File: src/rtl/apb4_bridge_pkg.sv
// Shared types and constants for the APB4 round-robin requester bridge.
package apb4_bridge_pkg;

  // Bridge sequencing states.
  typedef enum logic [1:0] {
    IDLE   = 2'd0,
    SETUP  = 2'd1,
    ACCESS = 2'd2,
    DECERR = 2'd3
  } state_t;

  // Each peripheral owns one PERIPH_STRIDE-byte window; the peripheral
  // index is the address shifted right by IDX_LSB.
  localparam int PERIPH_STRIDE = 16;
  localparam int IDX_LSB       = $clog2(PERIPH_STRIDE);

  // Read data returned on decode errors and timeouts (sliced to DATA_WIDTH).
  localparam logic [31:0] ERR_RDATA = '1;

  // Width of an index into n items, never less than one bit.
  function automatic int idx_width(input int n);
    return (n > 1) ? $clog2(n) : 1;
  endfunction

endpackage

File: src/rtl/apb4_rr_bridge_arbiter.sv
// Round-robin arbiter: combinational grant search starting at a pointer,
// pointer advances past the winner whenever a grant is issued.
module rr_arbiter
  import apb4_bridge_pkg::*;
#(
  parameter int NUM_REQ = 2,
  parameter int PTR_W   = idx_width(NUM_REQ)
) (
  input  logic               PCLK,
  input  logic               PRESETn,
  input  logic               enable,
  input  logic [NUM_REQ-1:0] valid,
  output logic [NUM_REQ-1:0] grant,
  output logic [PTR_W-1:0]   winner,
  output logic               any_grant
);

  logic [PTR_W-1:0] ptr_q;
  logic [PTR_W-1:0] cand;
  logic             found;

  // First valid requester at or after the pointer, wrapping around.
  always_comb begin
    // NOTE: every variable written here gets a default first so no latch is inferred.
    found  = 1'b0;
    winner = '0;
    cand   = '0;
    for (int i = 0; i < NUM_REQ; i++) begin
      cand = PTR_W'((int'(ptr_q) + i) % NUM_REQ);
      if (!found && valid[cand]) begin
        found  = 1'b1;
        winner = cand;
      end
    end
  end

  assign any_grant = enable && found;
  assign grant     = any_grant ? (NUM_REQ'(1) << winner) : '0;

  // Pointer moves to the requester after the winner on every grant.
  always_ff @(posedge PCLK or negedge PRESETn) begin
    // NOTE: sequential state uses non-blocking assignments so all registers update together.
    if (!PRESETn) begin
      ptr_q <= '0;
    end else if (any_grant) begin
      ptr_q <= (winner == PTR_W'(NUM_REQ - 1)) ? '0 : winner + 1'b1;
    end
  end

endmodule

File: src/rtl/apb4_rr_bridge.sv
// APB4 requester bridge: round-robin shares one APB4 bus between NUM_REQ
// request ports, sequences SETUP/ACCESS, decodes one-hot PSEL from 16-byte
// windows, aborts stalled transfers and routes responses to the winner.
module apb4_rr_bridge
  import apb4_bridge_pkg::*;
#(
  parameter int NUM_REQ    = 2,
  parameter int NUM_PERIPH = 3,
  parameter int DATA_WIDTH = 32,
  parameter int ADDR_WIDTH = 32,
  parameter int TIMEOUT    = 16
) (
  input  logic                             PCLK,
  input  logic                             PRESETn,
  input  logic [NUM_REQ-1:0]               req_valid,
  input  logic [NUM_REQ*ADDR_WIDTH-1:0]    req_addr,
  input  logic [NUM_REQ-1:0]               req_write,
  input  logic [NUM_REQ*DATA_WIDTH-1:0]    req_wdata,
  input  logic [NUM_REQ*DATA_WIDTH/8-1:0]  req_strb,
  input  logic [NUM_REQ*3-1:0]             req_prot,
  output logic [NUM_REQ-1:0]               req_grant,
  output logic [NUM_REQ-1:0]               rsp_valid,
  output logic [DATA_WIDTH-1:0]            rsp_rdata,
  output logic                             rsp_err,
  output logic [ADDR_WIDTH-1:0]            PADDR,
  output logic [2:0]                       PPROT,
  output logic [NUM_PERIPH-1:0]            PSEL,
  output logic                             PENABLE,
  output logic                             PWRITE,
  output logic [DATA_WIDTH-1:0]            PWDATA,
  output logic [DATA_WIDTH/8-1:0]          PSTRB,
  input  logic [NUM_PERIPH*DATA_WIDTH-1:0] PRDATA,
  input  logic [NUM_PERIPH-1:0]            PREADY,
  input  logic [NUM_PERIPH-1:0]            PSLVERR
);

  localparam int PTR_W  = idx_width(NUM_REQ);
  localparam int SEL_W  = idx_width(NUM_PERIPH);
  localparam int STRB_W = DATA_WIDTH / 8;
  localparam int CNT_W  = $clog2(TIMEOUT + 1);

  state_t            state_q, state_d;
  logic              arb_en, arb_any;
  logic [PTR_W-1:0]  arb_winner;
  logic [PTR_W-1:0]  owner_q;
  logic [SEL_W-1:0]  sel_q;
  logic [CNT_W-1:0]  cnt_q;

  logic [ADDR_WIDTH-1:0] win_addr;
  logic                  win_write;
  logic [DATA_WIDTH-1:0] win_wdata;
  logic [STRB_W-1:0]     win_strb;
  logic [2:0]            win_prot;
  logic [ADDR_WIDTH-1:0] dec_idx;
  logic [SEL_W-1:0]      dec_sel;
  logic                  dec_ok;

  logic                  ready_sel, slverr_sel;
  logic [DATA_WIDTH-1:0] rdata_sel;
  logic                  done, abort;

  // Only the selected peripheral's handshake matters.
  assign ready_sel  = PREADY[sel_q];
  assign slverr_sel = PSLVERR[sel_q];
  assign rdata_sel  = PRDATA[int'(sel_q)*DATA_WIDTH +: DATA_WIDTH];

  assign done  = (state_q == ACCESS) && ready_sel;
  assign abort = (state_q == ACCESS) && !ready_sel && (cnt_q == CNT_W'(TIMEOUT - 1));

  // Arbitrate when idle or in the ACCESS cycle that completes; never during reset.
  assign arb_en = PRESETn && ((state_q == IDLE) || done);

  rr_arbiter #(
    .NUM_REQ (NUM_REQ),
    .PTR_W   (PTR_W)
  ) u_arb (
    .PCLK      (PCLK),
    .PRESETn   (PRESETn),
    .enable    (arb_en),
    .valid     (req_valid),
    .grant     (req_grant),
    .winner    (arb_winner),
    .any_grant (arb_any)
  );

  // Winner's request fields and address decode.
  assign win_addr  = req_addr[int'(arb_winner)*ADDR_WIDTH +: ADDR_WIDTH];
  assign win_write = req_write[arb_winner];
  assign win_wdata = req_wdata[int'(arb_winner)*DATA_WIDTH +: DATA_WIDTH];
  assign win_strb  = req_strb[int'(arb_winner)*STRB_W +: STRB_W];
  assign win_prot  = req_prot[int'(arb_winner)*3 +: 3];
  assign dec_idx   = win_addr >> IDX_LSB;
  assign dec_ok    = dec_idx < ADDR_WIDTH'(NUM_PERIPH);
  assign dec_sel   = dec_ok ? dec_idx[SEL_W-1:0] : '0;

  // State register.
  always_ff @(posedge PCLK or negedge PRESETn) begin
    if (!PRESETn) state_q <= IDLE;
    else          state_q <= state_d;
  end

  // Next-state logic.
  always_comb begin
    state_d = state_q;
    case (state_q)
      IDLE:    if (arb_any) state_d = dec_ok ? SETUP : DECERR;
      SETUP:   state_d = ACCESS;
      ACCESS: begin
        if (done)       state_d = arb_any ? (dec_ok ? SETUP : DECERR) : IDLE;
        else if (abort) state_d = IDLE;
      end
      DECERR:  state_d = IDLE;
      default: state_d = IDLE;
    endcase
  end

  // Registered APB and response outputs, plus transfer bookkeeping.
  always_ff @(posedge PCLK or negedge PRESETn) begin
    if (!PRESETn) begin
      PADDR     <= '0;
      PPROT     <= '0;
      PSEL      <= '0;
      PENABLE   <= 1'b0;
      PWRITE    <= 1'b0;
      PWDATA    <= '0;
      PSTRB     <= '0;
      rsp_valid <= '0;
      rsp_rdata <= '0;
      rsp_err   <= 1'b0;
      owner_q   <= '0;
      sel_q     <= '0;
      cnt_q     <= '0;
    end else begin
      rsp_valid <= '0;

      // Responses use the owner of the finishing transfer.
      if (done) begin
        rsp_valid <= NUM_REQ'(1) << owner_q;
        rsp_err   <= slverr_sel;
        rsp_rdata <= PWRITE ? '0 : rdata_sel;
      end else if (abort || (state_q == DECERR)) begin
        rsp_valid <= NUM_REQ'(1) << owner_q;
        rsp_err   <= 1'b1;
        rsp_rdata <= ERR_RDATA[DATA_WIDTH-1:0];
      end

      if (state_q == SETUP) PENABLE <= 1'b1;

      if ((state_q == ACCESS) && !ready_sel) cnt_q <= cnt_q + 1'b1;

      // Bus goes quiet when a transfer ends with nothing queued behind it.
      if ((done && !arb_any) || abort) begin
        PSEL    <= '0;
        PENABLE <= 1'b0;
      end

      // Latch a newly granted request; a bad decode leaves PSEL low.
      if (arb_any) begin
        PADDR   <= win_addr;
        PPROT   <= win_prot;
        PWRITE  <= win_write;
        PWDATA  <= win_wdata;
        PSTRB   <= win_strb;
        PSEL    <= dec_ok ? (NUM_PERIPH'(1) << dec_sel) : '0;
        PENABLE <= 1'b0;
        owner_q <= arb_winner;
        sel_q   <= dec_sel;
        cnt_q   <= '0;
      end
    end
  end

endmodule
File: config.mk
export PLATFORM = asap7
export DESIGN_NAME = apb4_rr_bridge
export DESIGN_NICKNAME = d
export VERILOG_FILES = /design/src/rtl/apb4_bridge_pkg.sv /design/src/rtl/apb4_rr_bridge_arbiter.sv /design/src/rtl/apb4_rr_bridge.sv
export SDC_FILE = /design/constraint.sdc
export NUM_CORES = 1
export LEC_CHECK = 0
export ABC_AREA = 1
export BUFFER_PORTS_ARGS = -buffer_cell BUFx2_ASAP7_75t_R
export CAP_MARGIN = 25
export CORE_ASPECT_RATIO = 1.25
export CORE_MARGIN = 2
export CORE_UTILIZATION = 47
export CORNER = WC
export DETAILED_ROUTE_END_ITERATION = 16
export PLACE_DENSITY = 0.89
export SYNTH_ARGS = -nofsm -noshare
export SYNTH_HDL_FRONTEND = slang
export SYNTH_SLANG_ARGS = --single-unit
File: constraint.sdc
# times in ps, capacitances in fF
create_clock -name PCLK -period 390 [get_ports PCLK]
set_input_delay 39 -clock PCLK [delete_from_list [all_inputs] [get_ports PCLK]]
set_output_delay 39 -clock PCLK [all_outputs]
set_load 10 [all_outputs]
==> results_dict.tcl, run 1 <==
set metrics [dict create \
    end_kind "output port" \
    synth_seq_cells 122 \
    place_area_um2 170.1 \
    vias 13019 \
    grt.overflow.total 0 \
    r2r_start "sel_q[0]" \
    cts_made_buffers 17 \
    hpwlAfterDp_um 3156 \
    wl_per_cell_um 2.352 \
    viasPerCell 6.653 \
    cp_max_fo 4 \
    tightest_slew_ps 244.9 \
    fillerInstances 1185 \
    critPathLaunchType "register" \
    rsz0062_at_grt "true" \
    ys_warn_count 1 \
    cellLeakagePower_nw 2145 \
    worst_slack_ps -123.5 \
    firstDrtPassIters 4 \
    min_from "req_addr[31]" \
    outcome "complete, but fails checks" \
    drtAntennaViolNets 0 \
    cts.path.max_buffers 2 \
    clk_pin_slew_ps 23 \
    reg2regPathDepth 12 \
    globalRouteTotalUtil_pct 12.13 \
    port_buffers 362 \
    total_power_mw 2.573 \
    p_per_area_nw_per_um2 12950 \
    drt_iter0_markers 246 \
    synth-async-reset-ratio_pct 100.0 \
    post-route-drc-count 0 \
    place.gp.congestion 0.5785 \
    finalCriticalPeriod_ps 513.5 \
    final_cell_area_um2 198.7 \
    syn-cell-area_um2 130.4 \
    timing.final.crit_share_pct 131.7 \
    drive_gt1_share_pct 44.92 \
    violations "negative setup slack" \
    die-area_um2 427.4 \
    chipWidth_um 18.90 \
    clockRootBuffer "BUFx4" \
    hp-class "in2reg" \
    path_class "reg2out" \
    grt_max_degree 74 \
    fin_worst_skew_ps 8.280 \
    fmax_mhz 1947 \
    hold_viol_final 0 \
    cts_sinks 122 \
    synthCells 1056 \
    grt_pass1_vias 11996 \
    final_cells 1957 \
    clk_latency_ps 124 \
    relSlewSlack_pct 23.48 \
    core_area_um2 271.7 \
    syn_area_per_cell_um2 0.1235 \
    rows 68 \
    ys_seq_area_share_pct 35.47 \
    start_util_pct 47.99 \
    final_max_slew_viol_count 0 \
    startpoint "sel_q[0]" \
    htreeDepth 4 \
    grt_pass1_wl_um 6625 \
    io_pins 363 \
    final_nets 2059 \
    synth_cell_types 25 \
    syn2layout_area_growth_pct 52.42 \
    die_y_um 22.62 \
    wl_um 4602 \
    worstPathRequired_ps 351 \
    hold_depth 5 \
    r2r_end "PADDR[3]" \
    cts_tree "done" \
    reg2reg_setup_slack_ps -107 \
    maxCapViolCount 0 \
    hold_end "PADDR[31]" \
    irDropWorstVdd_mv 7.459 \
    dp_cells 1703 \
    synth_top_flop_cell "DFFASRHQNx1" \
    arrival_ps 474 \
    antenna_cells 0 \
    final-setup-viol-count 124 \
]
[where the power goes]
group,internal [mW],total [mW],switching [mW]
sequential,0.479,0.587,0.108
clock,0.179,0.313,0.134
combinational,0.623,1.67,1.05
total,1.28,2.57,1.29
[metrics by stage]
step	util [%]	TNS (ps)	setup WS, ps	hold WS (ps)
6_report	73.15	-9492	-123.5	3.678
5_1_grt	73.15	-10937	-142.0	-0.3769
4_1_cts	70.86	-10424	-131.9	0.1156
3_5_place_dp	62.61	-5201	-64.15	84.15
3_3_place_gp	62.61	-4089	-51.80	82.69
2_1_floorplan	-	-4416	-51.04	10.75
[cell type report]
type	count	area [um2]	share of cell area [%]
flip-flops and latches	122	46.25	23.27
tie cells	122	5.336	2.685
multi-input cells	676	71.92	36.19
clock buffers	20	3.980	2.003
inverters	177	7.932	3.991
clock inverters	11	1.239	0.6237
well taps	136	3.966	1.996
repair buffers	693	58.09	29.23
[routing by layer]
layer | routed length [um] | track usage [%] | vias to the layer above | part of all wire (%)
M5 | 362 | 5.282 | 0 | 7.9
M4 | 625 | 4.867 | 287 | 14
M6 | 0 | 0 | 0 | 0
M3 | 2252 | 25.32 | 1255 | 49
M2 | 1362 | 23.72 | 6704 | 30
M1 | - | - | 4773 | -
M7 | 0 | 0 | - | 0
[sequential cells by signal, indices dropped and copies added, names as in the netlist, 3 cells and up]
name / flops
cnt_q: 5
rsp_rdata: 32
PSEL: 3
PSTRB: 4
PADDR: 32
PWDATA: 32
PPROT: 3
[cell families after synthesis]
| logic type | Yosys count | synth area share [%] |
|---|---|---|
| AO/OA/AOI/OAI | 326 | 26.03 |
| buffers and inverters | 257 | 11.45 |
| flip-flops | 122 | 35.47 |
| other | 1 | 0.03355 |
| AND/OR/NAND/NOR | 350 | 27.01 |
[worst max-delay path by stage]
stage	cells after the start	slack, ps	to
final	8	-123	req_grant[1]
after global routing	8	-142	req_grant[1]
after CTS	8	-132	req_grant[1]
after detailed placement	10	-64	PSEL[0]
after global placement	9	-52	PSEL[1]
after floorplan	12	-51	PSEL[1]
[cells in the final DEF (no fill, tap or decap), types with 3 or more instances in the layout]
master	instances
BUFx2	608
INVx1	173
AO21x1	153
DFFASRHQNx1	122
TIEHIx1	122
NAND2x1	82
NOR2x1	79
AOI21x1	70
OAI21x1	61
NAND3x1	57
AND3x1	48
BUFx6f	37
AND2x2	35
AO22x1	32
NOR2x2	29
BUFx10	20
BUFx12f	20
BUFx3	16
OA21x2	8
AND2x4	7
INVx5	5
BUFx5	5
NAND2x2	4
INVx4	3
NAND3x2	3
BUFx4	3
INVx3	3
[what timing repair did]
action                     CTS  global route
hold buffers               174             9
setup endpoints to repair  123           124
setup buffers               15            10
hold endpoints to repair   167             9
gates resized for setup     61            75
gates cloned                 7            12
pin swaps                   11            22
[critical path, stage by stage (launching register included)]
cell and delay, ps:
DFFASRHQNx1 93, BUFx6f 39, AND2x4 28, OA21x2 39, OAI21x1 26, AOI21x1 24, BUFx6f 33, AND2x6 36
BUFx12f 30
[cells in the mapped netlist (all sizes together) (2+ instances only)]
library cell,count,area share [%]
INV,177,6.0
AO21,154,10
DFFASRHQN,122,35
NOR2,108,7.2
NAND2,86,5.8
BUF,80,5.4
AOI21,70,6.3
OAI21,61,5.5
NAND3,60,7.4
AND3,48,3.2
AND2,43,2.9
AO22,32,3.2
OA21,8,0.63
NOR3,2,0.25
OR2,2,0.13
(Power assumes the default switching activity.)
==> run 2: changes to the inputs <==
==> constraint.sdc (replaced) <==
# times in ps, capacitances in fF
create_clock -name PCLK -period 390 [get_ports PCLK]
set_input_delay 19.5 -clock PCLK [delete_from_list [all_inputs] [get_ports PCLK]]
set_output_delay 19.5 -clock PCLK [all_outputs]
set_load 10 [all_outputs]
==> run 2 against run 1 <==
Against the previous run:
- the run still ends with negative setup slack unresolved
- first-iteration DRC count up 7.3%
- clock power grew 3%
- combinational power up 5%
- via count is 6.6% higher
- non-clock buffer count increased by 153
- setup slack improved by 10 ps
- final cell count is 7.8% higher
==> results_dict.tcl, run 2 (synthesized netlist as in run 1, its figures left out) <==
set metrics [dict create \
    setup_tns_ps -9148 \
    fin_worst_skew_ps 10.19 \
    clk_latency_ps 125 \
    reg_top3 "PADDR x32, PWDATA x32, rsp_rdata x32" \
    drtAntennaViolNets 0 \
    critPathMostFrequentCell "BUFx6f" \
    cellLeakagePower_nw 2344 \
    relSlewSlack_pct 25.12 \
    final_common_cell "BUFx2" \
    total_power_mw 2.651 \
    core_area_um2 271.7 \
    clockRootBuffer "BUFx4" \
    firstDrtPassIters 5 \
    arrival_ps 484 \
    finalCriticalPeriod_ps 503.3 \
    final_max_slew_viol_count 0 \
    crit_family "buffers and inverters" \
    globalRouteTotalUtil_pct 13.26 \
    wl_m3_um 2542 \
    fillerInstances 1039 \
    post-route-drc-count 0 \
    place_area_um2 170.0 \
    drive_gt1_share_pct 47.97 \
    cts_sinks 122 \
    cts.path.max_buffers 2 \
    irDropWorstVdd_mv 6.554 \
    clk_pin_slew_ps 21 \
    drt_iter0_markers 264 \
    port_buffers 362 \
    io_pins 363 \
    utilization_pct 77.45 \
    tightest_slew_ps 239.6 \
    syn2layout_area_growth_pct 61.37 \
    worstPathRequired_ps 371 \
    fmax_mhz 1987 \
    cp_cell_sequence "BUFx6f > AND2x4 > OA21x2 > OAI21x1 > AOI21x1 > BUFx6f > AND2x6 > BUFx12f" \
    hold_viol_final 0 \
    reg2reg_setup_slack_ps -108 \
    hp-class "in2reg" \
    vias 13875 \
    final_cell_mix "BUFx2, INVx1, AO21x1" \
    viasPerCell 6.576 \
    cp_max_fo 4 \
    worst_slack_ps -113.3 \
    antenna_cells 0 \
    hpwlAfterDp_um 3087 \
    final_nets 2212 \
    path_class "reg2out" \
    grt.overflow.total 0 \
    violations "negative setup slack" \
    grt_max_degree 80 \
    rsz0062_at_grt "true" \
    final_cell_area_um2 210.4 \
    outcome "complete, but fails checks" \
    cpMaxStageDelayCell "DFFASRHQNx1" \
    end_kind "output port" \
    die-area_um2 427.4 \
    timing.final.crit_share_pct 129.0 \
    critical_path_buf_inv_count 3 \
    start_util_pct 47.99 \
    cts_made_buffers 17 \
    rows 68 \
    grt_pass1_vias 13381 \
    grt_pass1_wl_um 7212 \
    final-setup-viol-count 124 \
    maxCapViolCount 0 \
    place.gp.congestion 0.5917 \
    htreeDepth 4 \
    critPathLaunchType "register" \
    p_per_area_nw_per_um2 12600 \
    max_stage_delay_ps 95 \
    m4_length_um 575 \
    wl_per_cell_um 2.373 \
    chipWidth_um 18.90 \
    cts_tree "done" \
    die_y_um 22.62 \
    m2_length_um 1391 \
    pre_cts_slack_ps -79.75 \
    wl_um 5007 \
]
==> run 2: cell types whose count changed in the layout (fill, tap and decap cells not counted), moves of 2 or more <==
| cell | before | now |
|---|---|---|
| BUFx6f | 37 | 42 |
| BUFx12f | 20 | 32 |
| BUFx2 | 608 | 751 |
| AND2x2 | 35 | 38 |
| NOR2x1 | 79 | 102 |
| NAND3x1 | 57 | 59 |
| AND2x4 | 7 | 4 |
| NOR2x2 | 29 | 6 |
| INVx5 | 5 | 1 |
| BUFx8 | 1 | 3 |
| NAND3x2 | 3 | 1 |
==> run 2: worst min-delay path: stages <==
cell and delay (ps):
BUFx2 23, BUFx2 29, OAI21x1 11, NAND2x1 12, BUFx2 27, AO21x1 28
==> run 2: final timing paths <==
check / from / end / depth (start not counted)
setup reg to reg: sel_q[0] / PWDATA[20] / 12
hold / removal: req_addr[20] / PADDR[20] / 6
setup / recovery: sel_q[0] / req_grant[1] / 8
min in group asynchronous: PRESETn / PWDATA[19] / 6
max in group asynchronous: PRESETn / PADDR[21] / 7
hold reg to reg: owner_q / rsp_valid[1] / 1
==> run 2: what timing repair did <==
item | CTS | global route
pin swaps | 17 | 8
resized for setup | 75 | 71
hold buffers | 327 | 3
setup buffers | 23 | 8
hold endpoints to repair | 230 | 3
gates cloned | 13 | 12
endpoints found under the setup margin | 125 | 124
==> run 2: power breakdown <==
group          switching, mW  internal (mW)  total, mW
Sequential             0.104          0.479      0.583
Combinational           1.07          0.673       1.75
Clock                  0.118          0.204      0.322
==> run 2: cell type report <==
class                   instances  area [um2]  area share (%)
inverters                     177       7.932           3.770
tie cells                     122       5.336           2.536
clock inverters                 4      0.3062          0.1455
multi-input cells             676       70.20           33.37
flip-flops and latches        122       46.25           21.98
well taps                     136       3.966           1.885
clock buffers                  27       4.928           2.342
repair buffers                846       71.47           33.97
==> run 2: stage by stage <==
stage	hold WS, ps	std cells
floorplan	-8.748	1177
global placement	19.49	1700
detailed placement	19.48	1700
CTS	0.2158	2093
global route	0.8396	2110
finish	3.124	2110
==> run 2: metal layers <==
layer	vias to the layer above	track usage (%)	part of all wire [%]
M1	5081	-	-
M2	7180	23.47	28
M3	1275	29.39	51
M4	331	4.300	11
M5	4	7.084	9.7
M6	4	0.05700	0.020
M7	-	0.2513	0.22
